## config.mk

```make
export PLATFORM = asap7
export DESIGN_NAME = multi_clock_divider
export DESIGN_NICKNAME = d
export VERILOG_FILES = /design/src/rtl/multi_clock_divider_pkg.sv /design/src/rtl/multi_clock_divider_channel.sv /design/src/rtl/multi_clock_divider.sv
export SDC_FILE = /design/constraint.sdc
export NUM_CORES = 1
export LEC_CHECK = 0
export BUFFER_PORTS_ARGS = -buffer_cell BUFx4_ASAP7_75t_R
export CAP_MARGIN = 10
export CORE_UTILIZATION = 33
export CORNER = TC
export CTS_BUF_LIST = BUFx16f_ASAP7_75t_R
export CTS_CLUSTER_SIZE = 24
export DETAILED_ROUTE_END_ITERATION = 12
export GPL_TIMING_DRIVEN = 0
export PLACE_DENSITY = 0.53
export SKIP_CTS_REPAIR_TIMING = 1
export SLEW_MARGIN = 30
export SYNTH_ARGS = -nofsm -noshare
export SYNTH_HDL_FRONTEND = slang
export SYNTH_HIERARCHICAL = 1
export SYNTH_MINIMUM_KEEP_SIZE = 0
export SYNTH_SLANG_ARGS = --single-unit
```

## constraint.sdc

```tcl
# times in ps, capacitances in fF
create_clock -name clk_signal_in -period 1210 [get_ports clk_signal_in]
set_input_delay 60.5 -clock clk_signal_in [delete_from_list [all_inputs] [get_ports clk_signal_in]]
set_output_delay 60.5 -clock clk_signal_in [all_outputs]
set_load 10 [all_outputs]
```

## src/rtl/multi_clock_divider_pkg.sv

```systemverilog
// Shared types and helpers for the multi-channel clock divider.
package multi_clock_divider_pkg;

  localparam int CNT_W_DEFAULT = 32;

  typedef logic [CNT_W_DEFAULT-1:0] cnt_t;

  // A limit of zero has no meaningful period, so it is promoted to one.
  function automatic cnt_t clamp_limit(input cnt_t v);
    return (v == '0) ? cnt_t'(1) : v;
  endfunction

endpackage

```

## src/rtl/multi_clock_divider_channel.sv

```systemverilog
// One divider channel: counter, shadowed limit, divided clock and tick strobe.
// MULTI_CLOCK_DIVIDER_SYNC_EN adds a sync_req input that restarts the period.
module multi_clock_divider_channel
  import multi_clock_divider_pkg::*;
#(
  parameter int CNT_W         = CNT_W_DEFAULT,
  parameter int DEFAULT_LIMIT = 1
) (
  input  logic             clk_signal_in,
  input  logic             reset_n,
  input  logic             en,
  input  logic             wr_stb,
  input  logic [CNT_W-1:0] wr_limit,
`ifdef MULTI_CLOCK_DIVIDER_SYNC_EN
  input  logic             sync_req,
`endif
  output logic             clk_out,
  output logic             tick,
  output logic             limit_pending
);

  function automatic logic [CNT_W-1:0] sat_limit(input logic [CNT_W-1:0] v);
    return (v == '0) ? CNT_W'(1) : v;
  endfunction

  localparam logic [CNT_W-1:0] RESET_LIMIT = sat_limit(CNT_W'(DEFAULT_LIMIT));

  logic [CNT_W-1:0] cnt_q, cnt_d;
  logic [CNT_W-1:0] active_q, active_d;
  logic [CNT_W-1:0] pending_q, pending_d;
  logic             pend_flag_q, pend_flag_d;
  logic             clk_q, clk_d;
  logic             tick_q, tick_d;
  logic             restart;

`ifdef MULTI_CLOCK_DIVIDER_SYNC_EN
  assign restart = !en || sync_req;
`else
  assign restart = !en;
`endif

  always_ff @(posedge clk_signal_in or negedge reset_n) begin
    if (!reset_n) begin
      cnt_q       <= CNT_W'(1);
      active_q    <= RESET_LIMIT;
      pending_q   <= RESET_LIMIT;
      pend_flag_q <= 1'b0;
      clk_q       <= 1'b0;
      tick_q      <= 1'b0;
    end else begin
      cnt_q       <= cnt_d;
      active_q    <= active_d;
      pending_q   <= pending_d;
      pend_flag_q <= pend_flag_d;
      clk_q       <= clk_d;
      tick_q      <= tick_d;
    end
  end

  // Any limit update lands on a period boundary: terminal count, disable or sync.
  always_comb begin
    cnt_d       = cnt_q;
    active_d    = active_q;
    pending_d   = pending_q;
    pend_flag_d = pend_flag_q;
    clk_d       = clk_q;
    tick_d      = 1'b0;
    if (restart) begin
      cnt_d       = CNT_W'(1);
      clk_d       = 1'b0;
      active_d    = pending_q;
      pend_flag_d = 1'b0;
    end else if (cnt_q >= active_q) begin
      cnt_d       = CNT_W'(1);
      clk_d       = !clk_q;
      tick_d      = 1'b1;
      active_d    = pending_q;
      pend_flag_d = 1'b0;
    end else begin
      cnt_d = cnt_q + CNT_W'(1);
    end
    // A write arriving on the boundary cycle stays pending for the next period.
    if (wr_stb) begin
      pending_d   = sat_limit(wr_limit);
      pend_flag_d = 1'b1;
    end
  end

  assign clk_out       = clk_q;
  assign tick          = tick_q;
  assign limit_pending = pend_flag_q;

endmodule

```

## src/rtl/multi_clock_divider.sv

```systemverilog
// NUM_CH independent programmable clock dividers sharing one source clock.
// MULTI_CLOCK_DIVIDER_SYNC_EN adds sync_req to phase-align all enabled channels.
module multi_clock_divider
  import multi_clock_divider_pkg::*;
#(
  parameter int NUM_CH        = 4,
  parameter int CNT_W         = CNT_W_DEFAULT,
  parameter int DEFAULT_LIMIT = 1,
  parameter int CH_IDX_W      = (NUM_CH > 1) ? $clog2(NUM_CH) : 1
) (
  input  logic                clk_signal_in,
  input  logic                reset_n,
  input  logic [NUM_CH-1:0]   ch_enable,
  input  logic                wr_en,
  input  logic [CH_IDX_W-1:0] wr_ch,
  input  logic [CNT_W-1:0]    wr_limit,
`ifdef MULTI_CLOCK_DIVIDER_SYNC_EN
  input  logic                sync_req,
`endif
  output logic [NUM_CH-1:0]   clk_signal_out,
  output logic [NUM_CH-1:0]   tick,
  output logic [NUM_CH-1:0]   limit_pending
);

  logic [NUM_CH-1:0] wr_stb;

  for (genvar i = 0; i < NUM_CH; i++) begin : g_ch
    // Out-of-range channel indices never match, so such writes are dropped.
    assign wr_stb[i] = wr_en && (wr_ch == CH_IDX_W'(i));

    multi_clock_divider_channel #(
      .CNT_W         (CNT_W),
      .DEFAULT_LIMIT (DEFAULT_LIMIT)
    ) u_ch (
      .clk_signal_in (clk_signal_in),
      .reset_n       (reset_n),
      .en            (ch_enable[i]),
      .wr_stb        (wr_stb[i]),
      .wr_limit      (wr_limit),
`ifdef MULTI_CLOCK_DIVIDER_SYNC_EN
      .sync_req      (sync_req),
`endif
      .clk_out       (clk_signal_out[i]),
      .tick          (tick[i]),
      .limit_pending (limit_pending[i])
    );
  end

endmodule

```

Word level (Yosys, flattened, before mapping)
Index checks and enable logic that the tools add are counted.
- register bits: 396
- output and inout port bits: 12
- logic and storage cells: 98
- $add $sub $neg: 4
- order comparisons: 4
- equal/unequal tests: 11
- multiplexer cells: 45
- reduce and logical (&&, ||, !) cells: 10
- operators with widths (operator ; count):
    two-way mux 32 bit ; 17
    adder 32 x 1 -> 32 bit, second input constant ; 4
    greater-or-equal comparator 32 bit ; 4
    zero test 32 bit ; 1
    two-way mux 1 bit ; 28
    inequality test 3 x 1 -> 1 bit, second input constant ; 4
    inequality test 2 x 1 -> 1 bit, second input constant ; 4
    == test 2 bit, second input constant ; 2
    logical AND 1 bit ; 4
    zero test 1 bit ; 4
    == test 2 x 1 -> 1 bit, second input constant ; 1
    zero test 2 bit ; 1

Longest topological paths before layout
Gate-level depths: netlist of the first run.
- depth in word-level cells: 4
- depth in mapped cells: 11
- mapped depth without buffers: 8

Hierarchy
The synthesis of the first run kept the hierarchy.
- by module, submodules not included (module ; times used ; cells each ; area an instance (um^2) ; sequential area each (um^2)):
    multi_clock_divider_channel ; 4 ; 483 ; 74.358 ; 37.529
    multi_clock_divider ; 1 ; 6 ; 0.510 ; 0.000

Worst setup path after synthesis of the first run
Ideal clock, no wire load.
- path type: flip-flop to flip-flop
- from: register g_ch[0].u_ch.cnt_q[1]
- to: register g_ch[0].u_ch.cnt_q[31]
- data arrival time: 457.6 ps
- data required time: 1181.5 ps
- path slack: 723.9 ps
- stages on the path, launching flop included: 9
- path buffers: 0
- clock period less this slack: 486.1 ps
- path through: DFFASRHQNx1 -> OR5x1 -> OR4x1 -> OR5x1 -> OR4x1 -> OR5x1 -> OR4x1 -> OR2x2 -> AOI21x1
- longest elaborated chain between the ends: 3
- elaborated cells on any way between the ends: 4
- classes of those cells: add/sub: 1; order compare: 1; mux: 2
- RTL lines (item ; RTL line ; RTL):
    start: declaration ; multi_clock_divider_channel.sv:28 ; logic [CNT_W-1:0] cnt_q, cnt_d;
    start signal: assignment ; multi_clock_divider_channel.sv:51 ; cnt_q <= cnt_d;
    adder 32 x 1 -> 32 bit or greater-or-equal comparator 32 bit (tied branches) ; multi_clock_divider_channel.sv:80, multi_clock_divider_channel.sv:73 ;
    two-way mux 32 bit (*) ; multi_clock_divider_channel.sv:73 ; end else if (cnt_q >= active_q) begin
    two-way mux 32 bit (*) ; multi_clock_divider_channel.sv:68 ; if (restart) begin
    net g_ch[0].u_ch.cnt_d[31] ; multi_clock_divider_channel.sv:28 ;
The timed path passes the listed nets; every way through them passes the cells marked *.
A chain may end at the register's enable or synchronous reset.

Final worst setup path of the first run
- from: register g_ch[2].u_ch.cnt_q[1]
- to: register g_ch[2].u_ch.cnt_q[31]
- longest elaborated chain between the ends: 3
- elaborated cells on any way between the ends: 4
- classes of those cells: add/sub: 1; order compare: 1; mux: 2
- RTL lines (item ; RTL line):
    start: declaration ; multi_clock_divider_channel.sv:28
    start signal: assignment ; multi_clock_divider_channel.sv:51
    adder 32 x 1 -> 32 bit or greater-or-equal comparator 32 bit (tied branches) ; multi_clock_divider_channel.sv:80, multi_clock_divider_channel.sv:73
    two-way mux 32 bit (*) ; multi_clock_divider_channel.sv:73
    two-way mux 32 bit (*) ; multi_clock_divider_channel.sv:68
    net g_ch[2].u_ch.cnt_d[31] ; multi_clock_divider_channel.sv:28
Marked as above.

==> results_dict.tcl, run 1 <==
set metrics [dict create \
    run_status "complete, no violations" \
    leakagePower_nw 222 \
    ys_ff_latch 396 \
    power_frac_seq 0.478 \
    postSynthCellCount 1938 \
    path_cells "OR5x1 > OR4x1 > OR5x1 > OR4x1 > OR5x1 > OR4x1 > OR2x2 > AOI21x1" \
    cp_max_fo 6 \
    p_comb_frac 0.183 \
    rows 110 \
    dr_wl_m4_um 494 \
    grt-ovfl-total 0 \
    routedWlPerCell_um 2.39 \
    critical_path_required_ps 1266 \
    avgSynthCellArea_sq_um 0.154 \
    ir_worst_vdd_mv 1.76 \
    grt_pass1_wl_mm 9.98 \
    syn_to_final_growth_pct 14.3 \
    drt-m2-wl_mm 2.61 \
    max_freq_mhz 1920 \
    hold_ws_ps 13.0 \
    vias 19700 \
    coreArea_sq_um 890 \
    cp.arrival_ps 578 \
    p_int_uw 557 \
    crit_path_max_incr_delay_ps 80 \
    worstSetupPathType "reg -> reg" \
    worst_pin_slew_ps 265 \
    cts_tree "built" \
    root_buffer "BUFx16f" \
    fin_crit_sh 0.431 \
    die_w_um 32.0 \
    power.density_mw_per_mm2 2410 \
    yosysTopAreaCellShare 0.504 \
    post-dp-hpwl_mm 4.66 \
    yosys-top-cells-area "DFFASRHQNx1 (50%), AND3x1 (7.5%), AOI21x1 (5.6%)" \
    p_sw_uw 265 \
    maxCapViolCount 0 \
    antenna_left 0 \
    setup_violations 0 \
    grt_pass1_vias 18000 \
    yosys.area.top_type "DFFASRHQNx1" \
    io_buffers 52 \
    worstSetupStartpointType "register" \
    syn_area_sq_um 298 \
    slew_headroom 0.171 \
    die-area_sq_mm 0.00103 \
    rsz0062_at_grt "false" \
    synth-simple-area-share 0.223 \
    viasPerCell 7.27 \
    cts_num_sinks 396 \
    drt-total-wl_mm 6.46 \
    diodes 0 \
    drive_above_1_share 0.190 \
    endpoint_kind "register" \
    wl_m3_mm 3.22 \
    hold_violations 0 \
    synth_xor_area_frac 0.0538 \
    firstDrtPassIters 4 \
    clock_skew_ps 9.03 \
    fin_crit_ps 522 \
    io_pins 53 \
    grt_util_all_layers 0.0739 \
    synth_compound_area_frac 0.163 \
    netSwitchingFraction 0.322 \
    start_util 0.335 \
    ys_types 34 \
    synth-seq-area-share 0.504 \
    ctsLongestPathBuffers 3 \
    cts_max_level 1 \
    drc_errors 0 \
    synth_warnings 36 \
    finalSetupTns_ps 0 \
    maxSlewViolCount 0 \
    clk_latency_ps 78 \
    grt_max_degree 90 \
    clk_pin_slew_ps 16 \
    synth-adder-area-share 0.00881 \
    die_h_um 32.0 \
    cp_slowest_cell "DFFASRHQNx1" \
    hp-class "in -> async" \
    gp_congestion 0.538 \
    fin_nets 2456 \
    initialDrtViolationCount 458 \
    finalCoreUtilization 0.382 \
    clock_power_share 0.338 \
    synth_comb_area_leader "simple AND/OR/NAND/NOR gates" \
    numCtsBuffers 23 \
]
Yosys cell counts:
library cell	n
INVx1	168
AO22x1	28
MAJx2	20
XNOR2x2	64
DFFASRHQNx1	396
AND4x1	4
AND3x1	257
OR3x1	48
OAI22x1	4
AO222x2	8
OAI21x1	20
AND3x2	3
BUFx2	88
OR4x1	44
AO221x1	4
NAND3x1	12
AOI22x1	4
OA21x2	12
INVx2	2
AND2x2	28
XOR2x2	36
TIEHIx1	4
NOR2x1	132
OA221x2	4
AOI221x1	12
AOI21x1	144
AO21x1	148
OA222x2	4
OA211x2	32
AND5x1	4
OR2x2	60
OR5x1	28
NAND2x1	112
OA22x2	4
metrics by stage:
stage / worst slack (ps) / power [mW] / cells / instance area (sq um)
floorplan: 724 / 0.510 / 2330 / 315
finish: 688 / 0.822 / 2708 / 340
detailed placement: 691 / 0.549 / 2663 / 331
global placement: 545 / 0.546 / 2658 / 328
global route: 675 / 0.850 / 2708 / 340
CTS: 690 / 0.827 / 2705 / 339
flip-flops by register name, indices dropped and copies added, names as in the netlist:
signal and count:
g_ch.u_ch/limit_pending 4, g_ch.u_ch/clk_out 4, g_ch.u_ch/tick 4, g_ch.u_ch/active_q 128, g_ch.u_ch/pending_q 128, g_ch.u_ch/cnt_q 128
per-layer routing:
| metal | track usage | part of all wire | vias to the layer above |
|---|---|---|---|
| M4 | 0.0164 | 0.076 | 87 |
| M1 | - | - | 7233 |
| M2 | 0.183 | 0.40 | 11500 |
| M5 | 0.0102 | 0.019 | 10 |
| M3 | 0.150 | 0.50 | 877 |
| M7 | 0 | 0 | - |
| M6 | 0.00174 | 0.0031 | 0 |
placed cells by master (no fill, tap or decap), types with 6 or more instances in the layout:
cell type / count
XOR2x2: 36
AO22x1: 28
OR4x1: 44
AO222x2: 8
DFFASRHQNx1: 396
INVx2: 6
AO21x1: 148
NAND2x1: 112
OR3x1: 48
MAJx2: 20
OR5x1: 28
BUFx4: 51
NOR2x1: 132
NAND3x1: 12
OA21x2: 12
XNOR2x2: 64
BUFx16f: 23
AOI221x1: 12
OAI21x1: 20
AND3x1: 257
OA211x2: 32
INVx3: 6
AOI21x1: 144
TIEHIx1: 396
OR2x2: 60
BUFx24: 7
AND2x2: 28
INVx1: 173
BUFx2: 89
power groups by stage:
stage / logic (mW) / registers, mW / clock network [mW]
floorplan: 0.120 / 0.390 / 0
global placement: 0.144 / 0.402 / 0
detailed placement: 0.149 / 0.401 / 0
CTS: 0.149 / 0.394 / 0.283
global route: 0.159 / 0.396 / 0.295
finish: 0.151 / 0.393 / 0.278
worst max-delay path, delay by kind of cell, from the launching register on:
kind             cells  cell delay, ps
AO/OA/AOI/OAI        1              12
flip-flops           1              80
AND/OR/NAND/NOR      7             404
cells by family (layout without fill, tap and decap cells):
family / Yosys count / in the layout
simple gates: 732 / 732
compound gates: 428 / 428
flops: 396 / 396
buf+inv: 258 / 360
xor+xnor: 100 / 100
fa+ha+maj: 20 / 20
other cells: 4 / 396
cell type report:
class / count / area, sq um
clock inverters: 19 / 1.31
inverters: 170 / 7.46
flip-flops and latches: 396 / 150
repair buffers: 60 / 8.57
well taps: 276 / 8.05
plain buffers: 88 / 6.42
multi-input cells: 1280 / 134
fillers: 4208 / 550
tie cells: 396 / 17.3
clock buffers: 23 / 7.38
path summary, 6_finish.rpt:
path                                                             start                                    end  slack [ps]  depth (start not counted)
worst max-delay path                   g_ch[2].u_ch/cnt_q[1]$_DFF_PN0_       g_ch[2].u_ch/cnt_q[31]$_DFF_PN0_         688                          8
min in group clk_signal_in                                 wr_limit[3]  g_ch[1].u_ch/pending_q[3]$_DFFE_PN0P_          21                          2
worst max register to register         g_ch[2].u_ch/cnt_q[1]$_DFF_PN0_       g_ch[2].u_ch/cnt_q[31]$_DFF_PN0_         688                          8
worst min-delay path                                           reset_n        g_ch[1].u_ch/cnt_q[5]$_DFF_PN0_          13                          3
max in group asynchronous                                      reset_n        g_ch[3].u_ch/cnt_q[0]$_DFF_PN1_         937                          5
worst min register to register  g_ch[1].u_ch/pending_q[16]$_DFFE_PN0P_  g_ch[1].u_ch/active_q[16]$_DFFE_PN0P_          53                          1
(Power assumes the default switching activity.)
==> run 2, diff against run 1 <==
ABC_AREA = 1   (was default)
clock period = 522 ps   (was 1210 ps; I/O delays follow)
==> run 2 against run 1 <==
Total power rose to 2.7 times the previous value. Via count grew 27%. Clock skew increased by 0.66 ps. Critical endpoint is now g_ch[0].u_ch/cnt_q[25]$_DFF_PN0_. Largest cell class is now multi-input combinational cells. Largest power group unchanged.
==> results_dict.tcl, run 2 <==
set metrics [dict create \
    yosys-top-cells-area "DFFASRHQNx1 (38%), NOR2x1 (12%), AOI21x1 (8.1%)" \
    yosys.area.top_type "DFFASRHQNx1" \
    layout_commonest_cell "NOR2x1" \
    fillCellCount 6062 \
    antenna_left 0 \
    max_freq_mhz 2420 \
    ys_types 27 \
    grt_busiest_layer "M2" \
    avgSynthCellArea_sq_um 0.135 \
    drt-m2-wl_mm 3.55 \
    crit_path_max_incr_delay_ps 90 \
    grt_pass1_wl_mm 12.6 \
    rows 128 \
    root_buffer "BUFx16f" \
    power_frac_seq 0.412 \
    slew_headroom 0.297 \
    maxCapViolCount 0 \
    worstSetupPathType "reg -> reg" \
    synth_flop_cell "DFFASRHQNx1" \
    hold_ws_ps 4.73 \
    ys_ff_latch 396 \
    crit_top_cell "NAND2x1" \
    path_cells "XOR2x1 > NOR2x1 > NAND2x1 > NOR3x1 > NAND2x1 > INVx1 > AOI21x1 > NAND2x2 > BUFx6f > NOR2x2" \
    fin_nets 3520 \
    dr_wl_m4_um 444 \
    m3_usage 0.147 \
    finalCoreUtilization 0.372 \
    clock_power_share 0.321 \
    post-dp-hpwl_mm 6.09 \
    use_m4 0.0134 \
    cts_tree "built" \
    routedWlPerCell_um 2.14 \
    synth_warnings 36 \
    maxSlewViolCount 0 \
    rsz0062_at_grt "false" \
    p_comb_frac 0.267 \
    diodes 0 \
    die_w_um 36.7 \
    endpoint_kind "register" \
    crit_family "simple AND/OR/NAND/NOR gates" \
    setup_violations 0 \
    use_m2 0.182 \
    cts_max_level 1 \
    syn_to_final_growth_pct 12.1 \
    grt-ovfl-total 0 \
    regArea_sq_um 150 \
    die_h_um 36.7 \
    grt_max_degree 88 \
    synthTopCellsByCount "NOR2x1 (526), INVx1 (504), DFFASRHQNx1 (396)" \
    path_buf_inv 2 \
    reg_top3 "g_ch.u_ch/active_q: 128 flops, g_ch.u_ch/cnt_q: 128 flops, g_ch.u_ch/pending_q: 128 flops" \
    leakagePower_nw 298 \
    synthArstFlopShare 1.00 \
    viasPerCell 6.57 \
    die-area_sq_mm 0.00135 \
    synth-seq-area-share 0.378 \
    p_sw_uw 811 \
    hp-class "in -> reg" \
    cp_max_fo 10 \
    power.density_mw_per_mm2 4960 \
    cp.arrival_ps 473 \
    drt-total-wl_mm 8.18 \
    hold_violations 0 \
    initialDrtViolationCount 433 \
    ctsLongestPathBuffers 3 \
    netSwitchingFraction 0.367 \
    io_buffers 48 \
    critical_path_required_ps 581 \
    clk_latency_ps 82 \
    run_status "complete, no violations" \
    final_cell_mix "NOR2x1 (526), INVx1 (504), DFFASRHQNx1 (396), TIEHIx1 (396), AOI21x1 (276)" \
    drive_above_1_share 0.170 \
    fin_crit_ps 413 \
    start_util 0.332 \
    numCtsBuffers 25 \
    firstDrtPassIters 4 \
    clock_skew_ps 9.69 \
    vias 25100 \
    ir_worst_vdd_mv 3.50 \
    grt_pass1_vias 22900 \
    grt_util_all_layers 0.0725 \
    multi_input_area_sq_um 216 \
    drc_errors 0 \
    syn_area_sq_um 398 \
    coreArea_sq_mm 0.00120 \
    clk_pin_slew_ps 19 \
    wl_m3_mm 4.03 \
    io_pins 53 \
    postSynthCellCount 2947 \
    yosysTopAreaCellShare 0.378 \
    fin_crit_sh 0.792 \
    finalPower_mw 2.21 \
    gp_congestion 0.553 \
    worst_pin_slew_ps 225 \
    worstSetupStartpointType "register" \
    synth_most_common_cell "NOR2x1" \
    cts_num_sinks 396 \
    cp_slowest_cell "DFFASRHQNx1" \
    p_int_mw 1.40 \
]
[run 2: cell types whose count changed after synthesis, sizes merged, moves of 28 or more]
cell   before  now
AO22       28    0
OAI21      20  132
XOR2       36  164
NOR2      132  606
NAND2     112  261
NOR3        0  138
AND3      260   12
OR5        28    0
AOI21     144  276
OR2        60    4
INV       170  514
OA211      32    0
[run 2: stage by stage]
step	setup slack [ps]	cells	instance area, sq um	setup TNS (ps)
final	109	3818	446	0
after global routing	96.1	3818	446	0
after CTS	116	3758	441	0
after detailed placement	117	3713	431	0
after global placement	-149	3708	429	-1152
after floorplan	175	3339	415	0
[run 2: layout make-up]
class,count,area share
Clock buffer,25,0.0180
Clock inverter,20,0.00429
Timing Repair Buffer,113,0.0260
Tie cell,396,0.0389
Sequential cell,396,0.337
Inverter,514,0.0508
Buffer,104,0.0202
Tap cell,321,0.0210
Multi-Input combinational cell,1929,0.484
[run 2: tightest hold or removal path: cells and delay by family]
| kind | cells | cell delay, ps |
|---|---|---|
| and+or+nand+nor | 1 | 15 |
| AOI/OAI and AO/OA | 1 | 10 |
| buffers and inverters | 2 | 45 |
[run 2: cell families (layout without fill, tap and decap cells)]
logic type             Yosys count  after routing  share of synthesized area
AO/OA/AOI/OAI                  540            540                      0.149
other                            4            396                   0.000440
AND/OR/NAND/NOR               1173           1173                      0.306
XOR/XNOR                       216            216                     0.0877
buffers and inverters          618            776                     0.0795
flip-flops                     396            396                      0.378
[run 2: layer usage]
metal / vias up / part of all wire
M7: - / 0
M6: 0 / 0
M5: 0 / 0.018
M4: 85 / 0.054
M3: 743 / 0.49
M2: 14500 / 0.43
M1: 9748 / -
[run 2: power groups by stage]
stage / sequential [mW] / clock, mW / combinational (mW)
finish: 0.911 / 0.709 / 0.590
global route: 0.919 / 0.751 / 0.625
CTS: 0.913 / 0.724 / 0.586
detailed placement: 0.927 / 0 / 0.584
global placement: 0.932 / 0 / 0.576
floorplan: 0.911 / 0 / 0.496
[run 2: final timing paths]
check,startpoint,end,slack [ps],cells past startpoint
max,g_ch[0].u_ch/active_q[31]$_DFFE_PN0P_,g_ch[0].u_ch/cnt_q[25]$_DFF_PN0_,109,10
min,wr_limit[0],g_ch[2].u_ch/pending_q[0]$_DFFE_PN1P_,5,4
max reg2reg,g_ch[0].u_ch/active_q[31]$_DFFE_PN0P_,g_ch[0].u_ch/cnt_q[25]$_DFF_PN0_,109,10
min reg2reg,g_ch[2].u_ch/limit_pending$_DFFE_PN0P_,g_ch[2].u_ch/limit_pending$_DFFE_PN0P_,56,1
max in group asynchronous,reset_n,g_ch[0].u_ch/cnt_q[0]$_DFF_PN1_,229,8
min in group asynchronous,reset_n,g_ch[2].u_ch/cnt_q[26]$_DFF_PN0_,20,5
==> run 3, diff against run 2 <==
ABC_AREA = 0   (was 1)
clock period = 390 ps   (was 522 ps; I/O delays follow)
==> run 3 against run 2 <==
The run now ends with setup timing unresolved. Worst hold slack improved by 0.051 ps. Critical path type unchanged. Via count decreased by 14%. Flip-flop and latch count unchanged. Combinational power decreased by 13%. Maximum frequency down 15%. Highest routed layer unchanged. Utilization rose by 4.4 points.
==> results_dict.tcl, run 3 (synthesis gave the netlist of run 1 again) <==
set metrics [dict create \
    maxSlewViolCount 0 \
    die-area_sq_mm 0.00103 \
    initialDrtViolationCount 527 \
    routedWlPerCell_um 2.43 \
    critical_path_required_ps 447 \
    viasPerCell 7.20 \
    fin_nets 2728 \
    fin_crit_sh 1.25 \
    fillCellCount 4326 \
    cp.arrival_ps 546 \
    failed_checks "setup timing" \
    firstDrtPassIters 4 \
    worstSetupPathType "reg -> reg" \
    coreArea_sq_um 890 \
    ir_worst_vdd_mv 3.96 \
    die_h_um 32.0 \
    hp-class "in -> reg" \
    drive_above_1_share 0.278 \
    run_status "finished, violations left" \
    cp_max_fo 6 \
    rsz0062_at_grt "true" \
    grt_busiest_layer "M2" \
    min_path_cells 3 \
    clk_pin_slew_ps 15 \
    max_freq_mhz 2050 \
    drc_errors 0 \
    grt_util_all_layers 0.0766 \
    io_pins 53 \
    instances_no_fill 2978 \
    grt_pass1_wl_mm 10.2 \
    post-dp-hpwl_mm 4.74 \
    cts_tree "built" \
    use_m4 0.0128 \
    hold_ws_ps 4.78 \
    die_w_um 32.0 \
    worstSetupStartpointType "register" \
    power.density_mw_per_mm2 7100 \
    clk_latency_ps 79 \
    cts_max_level 1 \
    finalCoreUtilization 0.416 \
    reg2reg_depth 8 \
    rrSetupSlack_ps -99 \
    root_buffer "BUFx16f" \
    vias 21500 \
    antenna_left 0 \
    final_cell_mix "DFFASRHQNx1 (396), TIEHIx1 (396), AND3x1 (254)" \
    slew_headroom 0.360 \
    cts_num_sinks 396 \
    endpoint_kind "register" \
    dp_slack_ps -125 \
    io_buffers 52 \
    hold_violations 0 \
    leakagePower_nw 281 \
    reg_top3 "g_ch.u_ch/active_q: 128 flops, g_ch.u_ch/cnt_q: 128 flops, g_ch.u_ch/pending_q: 128 flops" \
    ctsLongestPathBuffers 3 \
    setup_violations 129 \
    clock_skew_ps 8.38 \
    grt_max_degree 90 \
    worst_pin_slew_ps 205 \
    diodes 0 \
    setup_slack_ps -98.6 \
    m3_usage 0.159 \
    use_m2 0.191 \
    syn_to_final_growth_pct 24.2 \
    rows 110 \
    maxCapViolCount 0 \
    drt-total-wl_mm 7.23 \
    placed_cells 2662 \
    grt-ovfl-total 0 \
    start_util 0.335 \
    fin_crit_ps 489 \
    gp_congestion 0.558 \
    numCtsBuffers 24 \
    grt_pass1_vias 18100 \
]
-- run 3: worst paths after layout --
kind	end	from
max in group asynchronous	g_ch[1].u_ch/cnt_q[0]$_DFF_PN1_	reset_n
worst min register to register	g_ch[1].u_ch/active_q[20]$_DFFE_PN0P_	g_ch[1].u_ch/pending_q[20]$_DFFE_PN0P_
min in group asynchronous	g_ch[3].u_ch/cnt_q[27]$_DFF_PN0_	reset_n
worst max-delay path	g_ch[2].u_ch/cnt_q[31]$_DFF_PN0_	g_ch[2].u_ch/cnt_q[1]$_DFF_PN0_
worst max register to register	g_ch[2].u_ch/cnt_q[31]$_DFF_PN0_	g_ch[2].u_ch/cnt_q[1]$_DFF_PN0_
worst min-delay path	g_ch[1].u_ch/pending_q[6]$_DFFE_PN0P_	wr_limit[6]
-- run 3: through the flow --
| step | total power, mW | setup TNS, ps | area (sq um) |
|---|---|---|---|
| CTS | 2.59 | -7742 | 340 |
| global route | 2.71 | -3699 | 370 |
| global placement | 1.69 | -19209 | 328 |
| finish | 2.63 | -2567 | 370 |
| detailed placement | 1.70 | -7495 | 330 |
| floorplan | 1.58 | -1519 | 315 |
-- run 3: power breakdown --
group	switching, mW	leakage, nW	internal, mW	total (mW)
Combinational	0.251	201	0.264	0.516
Clock	0.444	14.0	0.456	0.899
Sequential	0.143	65.6	1.07	1.21
Total	0.838	281	1.79	2.63
-- run 3: routing by layer --
metal | up-vias | part of all wire | routed length (um)
M1 | 7776 | - | -
M2 | 12600 | 0.41 | 2930
M3 | 1028 | 0.50 | 3650
M4 | 77 | 0.077 | 558
M5 | 0 | 0.013 | 95
M6 | 0 | 0 | 0
M7 | - | 0 | 0
-- run 3: area by class of cell --
class / count / area [sq um] / area share
buffer: 88 / 10.0 / 0.0271
clock inverter: 16 / 1.36 / 0.00366
clock buffer: 25 / 8.02 / 0.0217
inverter: 170 / 7.51 / 0.0203
sequential: 396 / 150 / 0.406
multi-input combinational: 1281 / 136 / 0.366
tie: 396 / 17.3 / 0.0468
timing repair buffer: 330 / 32.2 / 0.0870
tap: 276 / 8.05 / 0.0217
-- run 3: critical path, cell delays in order (launching register included) --
cell         delay (ps)
DFFASRHQNx1          76
OR5x1                67
OR4x1                54
OR5x1                60
OR4x1                54
OR5x1                66
OR4x1                48
OR2x2                29
AOI21x1              12
